<file path="config.mk">
export PLATFORM = asap7
export DESIGN_NAME = avr_prefetch
export DESIGN_NICKNAME = d
export VERILOG_FILES = /design/src/rtl/avr_prefetch.sv
export SDC_FILE = /design/constraint.sdc
export NUM_CORES = 1
export LEC_CHECK = 0
export ABC_AREA = 1
export BUFFER_PORTS_ARGS = -buffer_cell BUFx2_ASAP7_75t_R
export CAP_MARGIN = 10
export CORE_MARGIN = 1.5
export CORE_UTILIZATION = 49
export CORNER = TC
export CTS_BUF_LIST = BUFx2_ASAP7_75t_R
export DETAILED_ROUTE_END_ITERATION = 6
export PLACE_DENSITY = 0.76
export SETUP_SLACK_MARGIN = 15.0
export SLEW_MARGIN = 20
export SYNTH_ARGS = -nofsm -noshare
export SYNTH_HDL_FRONTEND = slang
export SYNTH_SLANG_ARGS = --single-unit
</file>
<file path="constraint.sdc">
# times in ps, capacitances in fF
create_clock -name CLK -period 470 [get_ports CLK]
set_input_delay 70.5 -clock CLK [delete_from_list [all_inputs] [get_ports CLK]]
set_output_delay 70.5 -clock CLK [all_outputs]
set_load 2 [all_outputs]
</file>
<file path="src/rtl/avr_prefetch.sv">
// Instruction prefetch queue for an AVR-style core.
// Fetches program words ahead of the CPU into a small FIFO of {pc, instr} pairs.
// Redirects flush the queue. A request already on the bus at redirect time is
// completed, and its returned word is dropped.

module avr_prefetch #(
    parameter int unsigned DEPTH    = 4,
    parameter logic [15:0] NOP_WORD = 16'h0000
) (
    input  logic        CLK,
    input  logic        RST,
    input  logic        stall,
    input  logic [2:0]  pc_src,
    input  logic [15:0] jmp,
    output logic        pm_req,
    output logic [15:0] pm_addr,
    input  logic        pm_ack,
    input  logic [15:0] pm_data,
    output logic [15:0] cur_instr,
    output logic [15:0] current_pc,
    output logic        instr_valid
);
    localparam int unsigned AW = $clog2(DEPTH);
    localparam int unsigned CW = AW + 1;

    logic [15:0]   fpc_q, fpc_d;
    logic [15:0]   req_addr_q, req_addr_d;
    logic [CW-1:0] count_q, count_d;
    logic [AW-1:0] rd_ptr_q, rd_ptr_d;
    logic [AW-1:0] wr_ptr_q, wr_ptr_d;
    logic          outstanding_q, outstanding_d;
    logic          discard_q, discard_d;

    logic [15:0]   pc_mem    [DEPTH];
    logic [15:0]   instr_mem [DEPTH];

    logic [CW-1:0] fill;
    logic          head_valid, ack_v, push, pop, redirect;
    logic [15:0]   head_pc, head_instr, target;

    assign fill       = count_q + CW'(outstanding_q);
    assign head_valid = (count_q != '0);
    assign head_pc    = pc_mem[rd_ptr_q];
    assign head_instr = instr_mem[rd_ptr_q];

    // Bus request and CPU-facing outputs; all forced to idle values while in reset
    always_comb begin
        pm_req      = !RST && (outstanding_q || (fill < CW'(DEPTH)));
        // Address is latched once a request is on the bus so a redirect cannot move it
        pm_addr     = outstanding_q ? req_addr_q : fpc_q;
        instr_valid = !RST && head_valid;
        cur_instr   = instr_valid ? head_instr : NOP_WORD;
        current_pc  = instr_valid ? head_pc : (RST ? 16'h0000 : fpc_q);
    end

    // Decode PC control into redirect / pop decisions
    always_comb begin
        redirect = 1'b0;
        target   = fpc_q;
        case (pc_src)
            3'b000: begin
                redirect = 1'b1;
                target   = 16'h0000;
            end
            3'b011: begin
                redirect = head_valid;
                target   = head_pc + 16'd2;
            end
            3'b100: begin
                redirect = head_valid;
                target   = head_pc + jmp;
            end
            3'b101: begin
                redirect = 1'b1;
                target   = jmp;
            end
            default: ;
        endcase
        // An ack only counts against a live request, so stale acks fall through
        ack_v = pm_ack && pm_req;
        pop   = head_valid && !stall && (pc_src == 3'b010);
        push  = ack_v && !discard_q && !redirect;
    end

    // Next-state for fetch pointer, queue pointers and request tracking
    always_comb begin
        fpc_d         = fpc_q;
        count_d       = count_q;
        rd_ptr_d      = rd_ptr_q;
        wr_ptr_d      = wr_ptr_q;
        discard_d     = discard_q;
        outstanding_d = pm_req && !ack_v;
        req_addr_d    = (pm_req && !ack_v) ? pm_addr : req_addr_q;
        if (redirect) begin
            fpc_d     = target;
            count_d   = '0;
            rd_ptr_d  = '0;
            wr_ptr_d  = '0;
            // A request left on the bus now belongs to the old stream
            discard_d = pm_req && !ack_v;
        end else begin
            if (ack_v) begin
                discard_d = 1'b0;
            end
            if (push) begin
                fpc_d    = fpc_q + 16'd1;
                wr_ptr_d = wr_ptr_q + AW'(1);
            end
            if (pop) begin
                rd_ptr_d = rd_ptr_q + AW'(1);
            end
            count_d = count_q + CW'(push) - CW'(pop);
        end
    end

    // State registers with synchronous reset
    always_ff @(posedge CLK) begin
        if (RST) begin
            fpc_q         <= 16'h0000;
            req_addr_q    <= 16'h0000;
            count_q       <= '0;
            rd_ptr_q      <= '0;
            wr_ptr_q      <= '0;
            outstanding_q <= 1'b0;
            discard_q     <= 1'b0;
        end else begin
            fpc_q         <= fpc_d;
            req_addr_q    <= req_addr_d;
            count_q       <= count_d;
            rd_ptr_q      <= rd_ptr_d;
            wr_ptr_q      <= wr_ptr_d;
            outstanding_q <= outstanding_d;
            discard_q     <= discard_d;
        end
    end

    // Queue storage; contents are only observed when count is non-zero
    always_ff @(posedge CLK) begin
        if (push) begin
            pc_mem[wr_ptr_q]    <= fpc_q;
            instr_mem[wr_ptr_q] <= pm_data;
        end
    end

endmodule

</file>
After elaboration in Yosys (flattened, before gate mapping)
Memory sizes are Yosys's and may differ from the RTL's. A register that Yosys moved wholly into a read port is not among the register bits.
Index checks and enable logic that the tools add are counted.
Operators by class
  order comparisons: 1
  equality and inequality tests: 5
  add/subtract/negate cells: 8
  multiplexer cells: 16
  reduce and logical (&&, ||, !) cells: 22
Operators with widths (count)
  2-to-1 mux 16 bit: 6
  one-hot mux 16 bit (4 select lines): 1
  adder 16 x 1 -> 16 bit, second input constant: 1
  adder 16 bit: 1
  adder 16 x 2 -> 16 bit, second input constant: 1
  logical AND 1 bit: 8
  2-to-1 mux 2 bit: 4
  adder 3 x 1 -> 3 bit: 2
  equality test 3 x 2 -> 1 bit, second input constant: 2
  equality test 3 bit, second input constant: 2
  OR reduction 2 bit: 3
  zero test 1 bit: 5
  != test 5 x 1 -> 1 bit, second input constant: 1
  adder 2 x 1 -> 2 bit, second input constant: 2
  2-to-1 mux 1 bit: 4
  nonzero test 2 bit: 2
  zero test 3 bit: 1
  < comparator 3 bit, second input constant: 1
  nonzero test 3 bit: 1
  subtractor 3 x 1 -> 3 bit: 1
  one-hot mux 1 bit (2 select lines): 1
  AND reduction 2 bit: 1
  logical OR 1 bit: 1
Word-level totals
  memories kept: 2
  bits in writable memories: 128
  output and inout port bits: 50
  register bits: 41
  word-level logic and storage cells: 61
Memory list
  instr_mem: depth 4, width 16, read ports 1, clocked after memory_dff 1, write ports 1, line 35  | logic [15:0] instr_mem [DEPTH];
  pc_mem: depth 4, width 16, read ports 1, clocked after memory_dff 1, write ports 1, line 34  | logic [15:0] pc_mem [DEPTH];

Depth between registers and ports, before layout
Gate-level depths: netlist of the first run.
  word-level depth: 9
  depth in mapped cells: 17
  gate-level depth less buffers: 15

Least setup slack after synthesis of the first run
OpenSTA, ideal clock, no wires.
  kind: register -> register
  start point: register count_q[1]
  end point: register count_q[2]
  buffers on the path: 2
  cell stages (with the launch flop): 12
  path slack: 95.1 ps
  clock period less this slack: 374.9 ps
  arrival: 356.3 ps
  library setup time: 18.6 ps
  path through: DFFHQNx1 -> AND3x1 -> BUFx3 -> INVx4 -> AO21x1 -> AND2x2 -> INVx1 -> BUFx2 -> AO21x1 -> FAx1 -> XOR2x2 -> AND2x2
On the way
  longest elaborated chain between the ends: 9
  elaborated cells on any way between the ends: 15
Ends and longest elaborated chain
  start, declared: line 28  | logic [CW-1:0] count_q, count_d;
  start signal, assigned: line 129  | count_q <= count_d;
  adder 3 x 1 -> 3 bit: line 41  | assign fill = count_q + CW'(outstanding_q);
  < comparator 3 bit: line 48  | pm_req = !RST && (outstanding_q || (fill < CW'(DEPTH)));
  logical OR 1 bit: line 48
  logical AND 1 bit: line 48
  logical AND 1 bit: line 80  | ack_v = pm_ack && pm_req;
  logical AND 1 bit (2 in series): line 82  | push = ack_v && !discard_q && !redirect;
  adder 3 x 1 -> 3 bit: line 112  | count_d = count_q + CW'(push) - CW'(pop);
  subtractor 3 x 1 -> 3 bit: line 112
Several ways; a longest one is shown, not always the timed one.
A chain may end at the register's enable or synchronous reset.

==> metrics.txt, run 1 <==
slew margin rel.=46.5%; ys flop type=DFFHQNx1; top cells by area, synth=DFFHQNx1 (31%), OA21x2 (11%), NAND2x1 (10%), AO21x1 (7.3%), AOI21x1 (6.1%); most instantiated cells after synthesis=NAND2x1 (194), DFFHQNx1 (171), OA21x2 (169); Root Driver=BUFx2; Worst setup endpoint=current_pc[6]; DRC Markers=0; post-synth cell types=43; post-route minimum period=448 ps; H-tree Lvls=4; Post-Route WL=3.47 mm; CP Data Required Time=400 ps; crit end category=output pin; clk slew on worst S/H paths=52 ps; Ys Warns=1; area of the die=449 sq um; GRT overflow=0; Die Height=21.2 microns; Critical-path top delay cell=DFFHQNx3; CP max FO=41; Iteration-0 DRC Markers=208; pin count of the biggest net entering global routing=48; Seq/Total Area, Yosys=30.8%; DR vias=11500; RSZ-0062 raised after global routing=yes; Slew @ Worst Pin=171 ps; R2R setup slack=34 ps; Hold Path Class=primary input to flip-flop; Worst Path Arrival=378 ps; FF+latch count, synth=171; VDD IR max=0.00214 V; Core Box Area=323 sq um; num rows=66; worst-path cell chain=BUFx6f, CKINVDCx16, NOR2x1, NOR2x1, NOR2x2, OA21x2, BUFx2; Post-Syn Nets=1353; vias per cell=7.51; Mapped Area=162 sq um; leading area contributor after synthesis=DFFHQNx1; sum of buffers and inverters on the critical path=3; Initial Util=50.1%; Leakage=0.157 uW; GRT Overall Usage=9.34%; io pins=89; share of layout cells above drive strength 1=32.6%; period utilization=95.4%; P per Cell Area=8220 nW/um^2; count leader, synth=NAND2x1; CP Class=flip-flop to output pin; final slew viol count=0; I/O Buffers=88; Clock Tree Buf Depth=2; Final #Nets=1432; clock latency on the worst-skew pair=93 ps; Max Fclk=2230 MHz; fill cell count=1614; final setup TNS=0 ps; crit-path most repeated cell=NOR2x1; vias in the first global route=10300; RR Endpoint=fpc_q[11]$_SDFFE_PP0P_; dpl hpwl=2.59 mm; PnR worst setup slack=21.8 ps; DR pass1 iterations=4; Mapped Cells=1312; CP Launch Type=flip-flop; Post-Route Skew=10.7 ps; WL per Instance=2.26 microns; status=completed; critical path's largest stage delay=81 ps; dpl ws=25.1 ps; cell family with most CP delay=flip-flops; routability congestion estimate from global placement=0.578; endpoints failing setup=0; reg2reg path depth=15; Layout area overhead=6.75%; max_cap viols=0; TritonCTS clock tree=built; Synth top area share=30.8%; die width=21.2 microns; syn_area_per_cell=0.123 sq um; CTS Sinks=171; FFs w/ async S/R, synth=0%; final hold vios=0; # diodes=0; first-pass GRT wire length=5.46 mm; antenna-violating nets left=0; CP Depth=7; Num CTS Buffers=17
==> cell families after synthesis <==
kind of cell | after synthesis | share of synthesized area [%]
compound gates | 486 | 31.3
xor+xnor | 31 | 3.09
fa+ha+maj | 3 | 0.333
buf+inv | 199 | 8.67
flops | 171 | 30.8
simple gates | 422 | 25.8
==> metal layers <==
metal | share of wire (%) | vias up | wire length (microns) | track usage [%]
M4 | 10 | 86 | 350 | 2.52
M1 | - | 4472 | - | -
M2 | 39 | 6284 | 1340 | 22.0
M6 | 0 | 0 | 0 | 0
M5 | 2.6 | 0 | 92 | 2.04
M7 | 0 | - | 0 | 0
M3 | 49 | 687 | 1690 | 18.7
==> layout make-up <==
| type | instances | area (sq um) | area share, % |
|---|---|---|---|
| timing repair buffer | 138 | 11.4 | 6.58 |
| clock inverter | 14 | 2.36 | 1.37 |
| sequential | 171 | 49.9 | 28.9 |
| tap | 132 | 3.85 | 2.23 |
| clock buffer | 18 | 1.31 | 0.759 |
| multi-input combinational | 942 | 98.2 | 56.8 |
| inverter | 121 | 5.86 | 3.39 |
==> report_power, final <==
| group | switching (uW) | internal [uW] | total (uW) |
|---|---|---|---|
| registers | 62.5 | 548 | 611 |
| logic | 313 | 269 | 582 |
| clock network | 172 | 56.5 | 229 |
| total | 547 | 874 | 1420 |
==> timing repair <==
item	CTS	global route
pin swaps	0	1
endpoints found under the setup margin	29	21
hold buffers	16	0
setup buffers	4	4
hold endpoints to repair	64	0
resized for setup	0	6
==> placed cells by master, fill, tap and decap left out, types with 2 or more instances in the layout <==
cell            n
AND2x2         14
AND3x1         10
AND4x1          2
AO21x1        136
AO221x1         6
AO32x1          7
AOI21x1        84
AOI221x1        2
AOI22x1         3
BUFx2         122
BUFx3          20
BUFx6f         14
CKINVDCx5p33    3
DFFHQNx1      169
FAx1            2
INVx1         113
INVx2           7
INVx3           3
INVx4           3
INVx5           2
NAND2x1       194
NAND2x2        11
NAND3x1         3
NOR2x1        106
NOR2x2         46
NOR3x1         16
OA211x2         2
OA21x2        169
OAI21x1        75
OR2x2           3
OR3x1          13
XNOR2x2         5
XOR2x2         24
==> sequential cells by signal, summed over array words and instances, names as in the netlist, named ones only <==
signal,flops
count_q,3
discard_q,1
fpc_q,16
instr_mem,64
outstanding_q,1
pc_mem,64
rd_ptr_q,2
req_addr_q,16
wr_ptr_q,2
==> per-stage QoR <==
| step | util, % | power (uW) | hold slack (ps) | instance area, sq um | instances |
|---|---|---|---|---|---|
| after floorplan | - | 1130 | 50.6 | 162 | 1312 |
| after global placement | 51.7 | 1200 | 51.6 | 167 | 1480 |
| after detailed placement | 51.7 | 1200 | 52.2 | 167 | 1480 |
| after CTS | 53.3 | 1420 | 7.75 | 172 | 1532 |
| after global routing | 53.5 | 1470 | 1.03 | 173 | 1536 |
| final | 53.5 | 1420 | 12.7 | 173 | 1536 |
==> worst reg2reg max path, delay by kind of cell, from the launching register on <==
family	cells	stage delay [ps]
AOI/OAI and AO/OA	7	140
DFF	1	81
and+or+nand+nor	5	91
buffers and inverters	3	109
==> worst min-delay path by stage <==
| stage | start | end | slack, ps | depth (start not counted) |
|---|---|---|---|---|
| global route | pm_data[7] | instr_mem[2][7]$_DFFE_PP_ | 1 | 3 |
| detailed placement | req_addr_q[12]$_SDFFE_PP0P_ | req_addr_q[12]$_SDFFE_PP0P_ | 52 | 1 |
| floorplan | req_addr_q[0]$_SDFFE_PP0P_ | req_addr_q[0]$_SDFFE_PP0P_ | 51 | 1 |
| CTS | pm_data[15] | instr_mem[2][15]$_DFFE_PP_ | 8 | 3 |
| finish | pm_data[7] | instr_mem[2][7]$_DFFE_PP_ | 13 | 3 |
| global placement | req_addr_q[8]$_SDFFE_PP0P_ | req_addr_q[8]$_SDFFE_PP0P_ | 52 | 1 |
Note: power is estimated with default switching activity, not from simulation.
==> run 2, diff against run 1 <==
- CORE_UTILIZATION: 49 -> 55
- PLACE_DENSITY: 0.76 -> 0.83
==> metrics.txt, run 2 (synthesis results as in run 1) <==
num rows=63 (-4.5%); Initial Util=55.6% (+5.5 points); commonest non-fill, non-tap cells in the layout=NAND2x1 (194), OA21x2 (169), DFFHQNx1 (169); Post-Route WL=3.45 mm (-0.69%); Multi-input gate area=98.9 sq um (+0.65%); crit end category=output pin; final slew viol count=0 (unchanged); Critical-path top delay cell=DFFHQNx3; final setup TNS=0 ps (unchanged); GRT Overall Usage=10.2% (+0.82 points); RR Endpoint=fpc_q[12]$_SDFFE_PP0P_; period utilization=95.0% (-0.36 points); clk slew on worst S/H paths=51 ps (about the same); # diodes=0 (unchanged); Worst Path Arrival=376 ps (-2 ps); WL per Instance=2.26 microns (-0.17%); H-tree Lvls=4 (unchanged); worst-path cell chain=BUFx10, OAI21x1, NOR2x2, NOR2x2, OA21x2, BUFx2; Hold Path End=instr_mem[2][7]$_DFFE_PP_; Placed Cells=1469 (-0.74%); DR vias=11600 (+1.0%); final hold vios=0 (unchanged); CTS Sinks=171 (unchanged); register area=49.9 sq um (unchanged); dpl ws=34.8 ps (+9.71 ps); DR pass1 iterations=4 (unchanged); post-route minimum period=447 ps (-1.68 ps); Core Box Area=291 sq um (-9.9%); CP Data Required Time=400 ps (about the same); CP Class=flip-flop to output pin; GRT overflow=0 (unchanged); slew margin rel.=46.9% (+0.42 points); Leakage=0.156 uW (-0.45%); endpoints failing setup=0 (unchanged); CP max FO=65 (+59%); Iteration-0 DRC Markers=236 (+13%); Die Height=20.2 microns (-4.8%); TritonCTS clock tree=built; PnR worst setup slack=23.5 ps (+1.68 ps); dpl hpwl=2.48 mm (-4.0%); clock latency on the worst-skew pair=92 ps (about the same); Clock Tree Buf Depth=2 (unchanged); hold_ws=14.4 ps (+1.73 ps); Max Fclk=2240 MHz (+0.38%); Root Driver=BUFx2; critical path's largest stage delay=83 ps (+2 ps); io pins=89 (unchanged); hold_sp=pm_data[7]; max_cap viols=0 (unchanged); Num CTS Buffers=17 (unchanged); first-pass GRT wire length=5.38 mm (-1.4%); CP Launch Type=flip-flop; R2R setup slack=36 ps (+2 ps); Hold Path Depth=3 (unchanged); fill cell count=1509 (-6.5%); crit-path most repeated cell=NOR2x2; routability congestion estimate from global placement=0.607 (+5.0%); status=completed; reg2reg path depth=14 (-1); Post-Route Skew=11.7 ps (+0.919 ps); vias in the first global route=10400 (+0.86%); Finished Layout Cells=1528 (-0.52%); P per Cell Area=8200 nW/um^2 (-0.22%); pin count of the biggest net entering global routing=66 (+38%); commonest non-fill, non-tap cell in the layout=NAND2x1; Layout area overhead=6.62%; RSZ-0062 raised after global routing=yes; area of the die=406 sq um (-9.4%); Largest regs=instr_mem: 64 flops, pc_mem: 64 flops; VDD IR max=0.00256 V (+20%); Hold Path Class=primary input to flip-flop; I/O Buffers=88 (unchanged); vias per cell=7.62 (+1.6%); antenna-violating nets left=0 (unchanged); DRC Markers=0 (unchanged); die width=20.2 microns (-4.8%); share of layout cells above drive strength 1=33.2% (+0.62 points); Final #Nets=1430 (-0.14%); Slew @ Worst Pin=170 ps (-1.35 ps)
-- run 2: cell count changes in the layout (fill, tap and decap cells not counted), moves of 2 or more --
| cell | change |
|---|---|
| NOR2x2 | +11 |
| INVx6 | +3 |
| NOR2x1 | -11 |
| BUFx6f | -9 |
| INVx5 | -2 |
| BUFx3 | +3 |
-- run 2: final cells by class --
| class | count | area share, % |
|---|---|---|
| Sequential cell | 171 | 28.9 |
| Timing Repair inverter | 1 | 0.0676 |
| Tap cell | 126 | 2.13 |
| Multi-Input combinational cell | 942 | 57.3 |
| Clock buffer | 18 | 0.760 |
| Timing Repair Buffer | 135 | 6.23 |
| Inverter | 121 | 3.39 |
| Clock inverter | 14 | 1.26 |
-- run 2: how the worst max path moves through the flow --
stage | startpoint | end | depth (start not counted)
after floorplan | count_q[1]$_SDFF_PP0_ | count_q[2]$_SDFF_PP0_ | 11
after global placement | flip-flop | fpc_q[11]$_SDFFE_PP0P_ | 13
after detailed placement | flip-flop | fpc_q[14]$_SDFFE_PP0P_ | 13
after CTS | count_q[2]$_SDFF_PP0_ | cur_instr[11] | 7
after global routing | flip-flop | current_pc[6] | 7
final | flip-flop | current_pc[10] | 6
-- run 2: timing repair --
action,4_1_cts,5_1_grt
gates cloned,0,1
hold endpoints to repair,64,0
setup endpoints to repair,22,28
gates resized for setup,1,20
pin swaps,0,5
hold buffers,16,0
setup buffers,3,7
-- run 2: stage by stage --
| step | utilization (%) | area [sq um] | power [uW] |
|---|---|---|---|
| floorplan | - | 162 | 1130 |
| global placement | 57.0 | 166 | 1200 |
| detailed placement | 57.0 | 166 | 1200 |
| CTS | 58.7 | 171 | 1410 |
| global route | 59.3 | 173 | 1460 |
| finish | 59.3 | 173 | 1420 |
-- run 2: metal layers --
metal	routed length (microns)	GRT usage, %
M2	1310	23.8
M3	1690	20.3
M4	365	3.14
M5	82	2.10
M6	0	0
M7	0	0
-- run 2: critical path, delay by kind of cell (launching register included) --
kind	cells	cell delay, ps
AND/OR/NAND/NOR	2	47
buffers and inverters	2	60
AO/OA/AOI/OAI	2	65
flip-flops	1	83
-- run 2: report_power, final --
part | total, uW | internal (uW) | switching, uW
combinational | 580 | 267 | 313
clock | 227 | 56.1 | 171
sequential | 608 | 546 | 62.1
total | 1420 | 870 | 546
==> run 3, diff against run 2 <==
- clock period: 470 -> 560 ps (I/O delays scaled with it)
==> metrics.txt, run 3 (synthesis results as in run 1) <==
status=completed; Clock Tree Buf Depth=2 (unchanged); Hold Path Depth=2 (-1); critical path's largest stage delay=121 ps (+38 ps); final slew viol count=0 (unchanged); H-tree Lvls=4 (unchanged); CP Class=flip-flop to output pin; die width=20.2 microns (unchanged); Layout area overhead=4.89%; Clk network pwr share=16.2% (about the same); max_cap viols=0 (unchanged); Iteration-0 DRC Markers=237 (+0.42%); commonest non-fill, non-tap cells in the layout=NAND2x1 (194), OA21x2 (169), DFFHQNx1 (169); clk slew on worst S/H paths=50 ps (about the same); hold_sp=pm_data[13]; Net Sw Power=462 uW (-15%); RR Endpoint=fpc_q[14]$_SDFFE_PP0P_; first-pass GRT wire length=5.43 mm (+1.0%); Post-CTS Setup Bufs=0 (-3); VDD IR max=0.00212 V (-17%); commonest non-fill, non-tap cell in the layout=NAND2x1; Core Box Area=291 sq um (unchanged); Die Height=20.2 microns (unchanged); Pint=728 uW (-16%); post-route minimum period=538 ps; Hold Path End=instr_mem[2][13]$_DFFE_PP_; Num CTS Buffers=17 (unchanged); GRT Overall Usage=10.3% (+0.10 points); period utilization=96.1%; RSZ-0062 raised after global routing=no; crit end category=output pin; Final #Nets=1412 (-1.3%); slew margin rel.=44.4% (-2.5 points); Leakage=0.152 uW (-2.9%); Largest regs=instr_mem: 64 flops, pc_mem: 64 flops; WL per Instance=2.28 microns (+0.85%); dpl hpwl=2.49 mm (+0.43%); routability congestion estimate from global placement=0.590 (-2.8%); antenna-violating nets left=0 (unchanged); Post-Route Skew=9.97 ps (-1.69 ps); R2R setup slack=60 ps (+24 ps); cell family with most CP delay=flip-flops; DRC Markers=0 (unchanged); GRT overflow=0 (unchanged); worst-path cell chain=CKINVDCx16, NOR2x1, NOR2x1, NOR2x1, OA21x2, BUFx2; # diodes=0 (unchanged); CP Data Required Time=476 ps (+76 ps); Gate power share=40.8% (-0.2 points); Max Fclk=1860 MHz; clock latency on the worst-skew pair=94 ps (+2 ps); Slew @ Worst Pin=178 ps (+8.02 ps); Worst Path Arrival=454 ps (+78 ps); Initial Util=55.6% (unchanged); CTS Sinks=171 (unchanged); M3 wire len=1.65 mm (-2.7%); sequential power share=43.1% (about the same); num rows=63 (unchanged); share of layout cells above drive strength 1=31.3% (-1.9 points); CP Launch Type=flip-flop; DR vias=11600 (-0.59%); Root Driver=BUFx2; final hold vios=0 (unchanged); DRT M2 WL=1.23 mm (-5.8%); CP max FO=72 (+11%); DR pass1 iterations=4 (unchanged); Sw Share=38.8% (+0.23 points); P per Cell Area=7010 nW/um^2 (-15%); sum of buffers and inverters on the critical path=2 (unchanged); crit-path most repeated cell=NOR2x1; vias per cell=7.67 (+0.66%); reg2reg path depth=13 (-1); pin count of the biggest net entering global routing=73 (+11%); area of the die=406 sq um (unchanged); Hold Path Class=primary input to flip-flop; io pins=89 (unchanged); Post-Route WL=3.43 mm (-0.41%); TritonCTS clock tree=built; I/O Buffers=88 (unchanged); endpoints failing setup=0 (unchanged); Core Util, Final=58.3% (-0.96 points); vias in the first global route=10700 (+3.3%); WL M4=448 microns (+23%); final setup TNS=0 ps (unchanged); Critical-path top delay cell=DFFHQNx3
run 3: changes by cell type in the layout (fill, tap and decap cells not counted), sizes merged:
cell | before | now
CKINVDC | 5 | 4
BUF | 153 | 135
run 3: timing repair:
item,in CTS,in global routing
gates resized for setup,0,0
hold endpoints to repair,0,22
hold buffers,0,11
run 3: stage by stage:
step | cell area (sq um) | total power, uW | instances | hold WS, ps | setup slack [ps]
5_1_grt | 170 | 1230 | 1509 | 0.322 | 22.1
2_1_floorplan | 162 | 947 | 1312 | 50.6 | 179
4_1_cts | 169 | 1190 | 1498 | 5.56 | 47.5
6_report | 170 | 1190 | 1509 | 9.65 | 22.1
3_3_place_gp | 166 | 1000 | 1467 | 51.6 | 102
3_5_place_dp | 166 | 1010 | 1467 | 52.4 | 94.8
run 3: power by group through the flow:
stage | Clock, uW | Combinational, uW | Sequential, uW
after floorplan | 0 | 428 | 519
after global placement | 0 | 476 | 529
after detailed placement | 0 | 481 | 529
after CTS | 193 | 482 | 512
after global routing | 203 | 506 | 516
final | 192 | 485 | 512
run 3: worst reg2reg max path, stage delays in order, from the launching register on:
cell,delay (ps)
DFFHQNx3,121
CKINVDCx16,47
NOR2x1,71
NOR2x1,29
NOR2x1,35
NAND2x2,28
NOR3x2,27
NAND3x1,30
INVx1,16
NAND2x1,22
AOI22x1,21
OAI21x1,16
NAND2x1,12
AOI21x1,13
run 3: final cells by class:
class / count / area, sq um
clock buffers: 17 / 1.24
clock inverters: 14 / 2.04
fillers: 1531 / 121
inverters: 121 / 5.85
multi-input cells: 942 / 98.0
flip-flops and latches: 171 / 49.9
well taps: 126 / 3.67
repair buffers: 118 / 9.11
run 3: worst max-delay path by stage:
stage | cells after the start | endpoint | slack [ps]
final | 6 | current_pc[6] | 22
after global routing | 6 | current_pc[6] | 22
after CTS | 6 | current_pc[6] | 47
after detailed placement | 13 | fpc_q[12]$_SDFFE_PP0P_ | 95
after global placement | 13 | fpc_q[12]$_SDFFE_PP0P_ | 102
after floorplan | 13 | pc_mem[1][0]$_DFFE_PP_ | 179
run 3: layer usage:
layer  share of wire, %  vias to the layer above  global-route usage, %
M6                    0                        0                      0
M7                    0                        -                      0
M4                   13                       98                   3.19
M2                   36                     6313                   23.7
M3                   48                      735                   20.6
M1                    -                     4432                      -
M5                  3.1                        0                   2.45
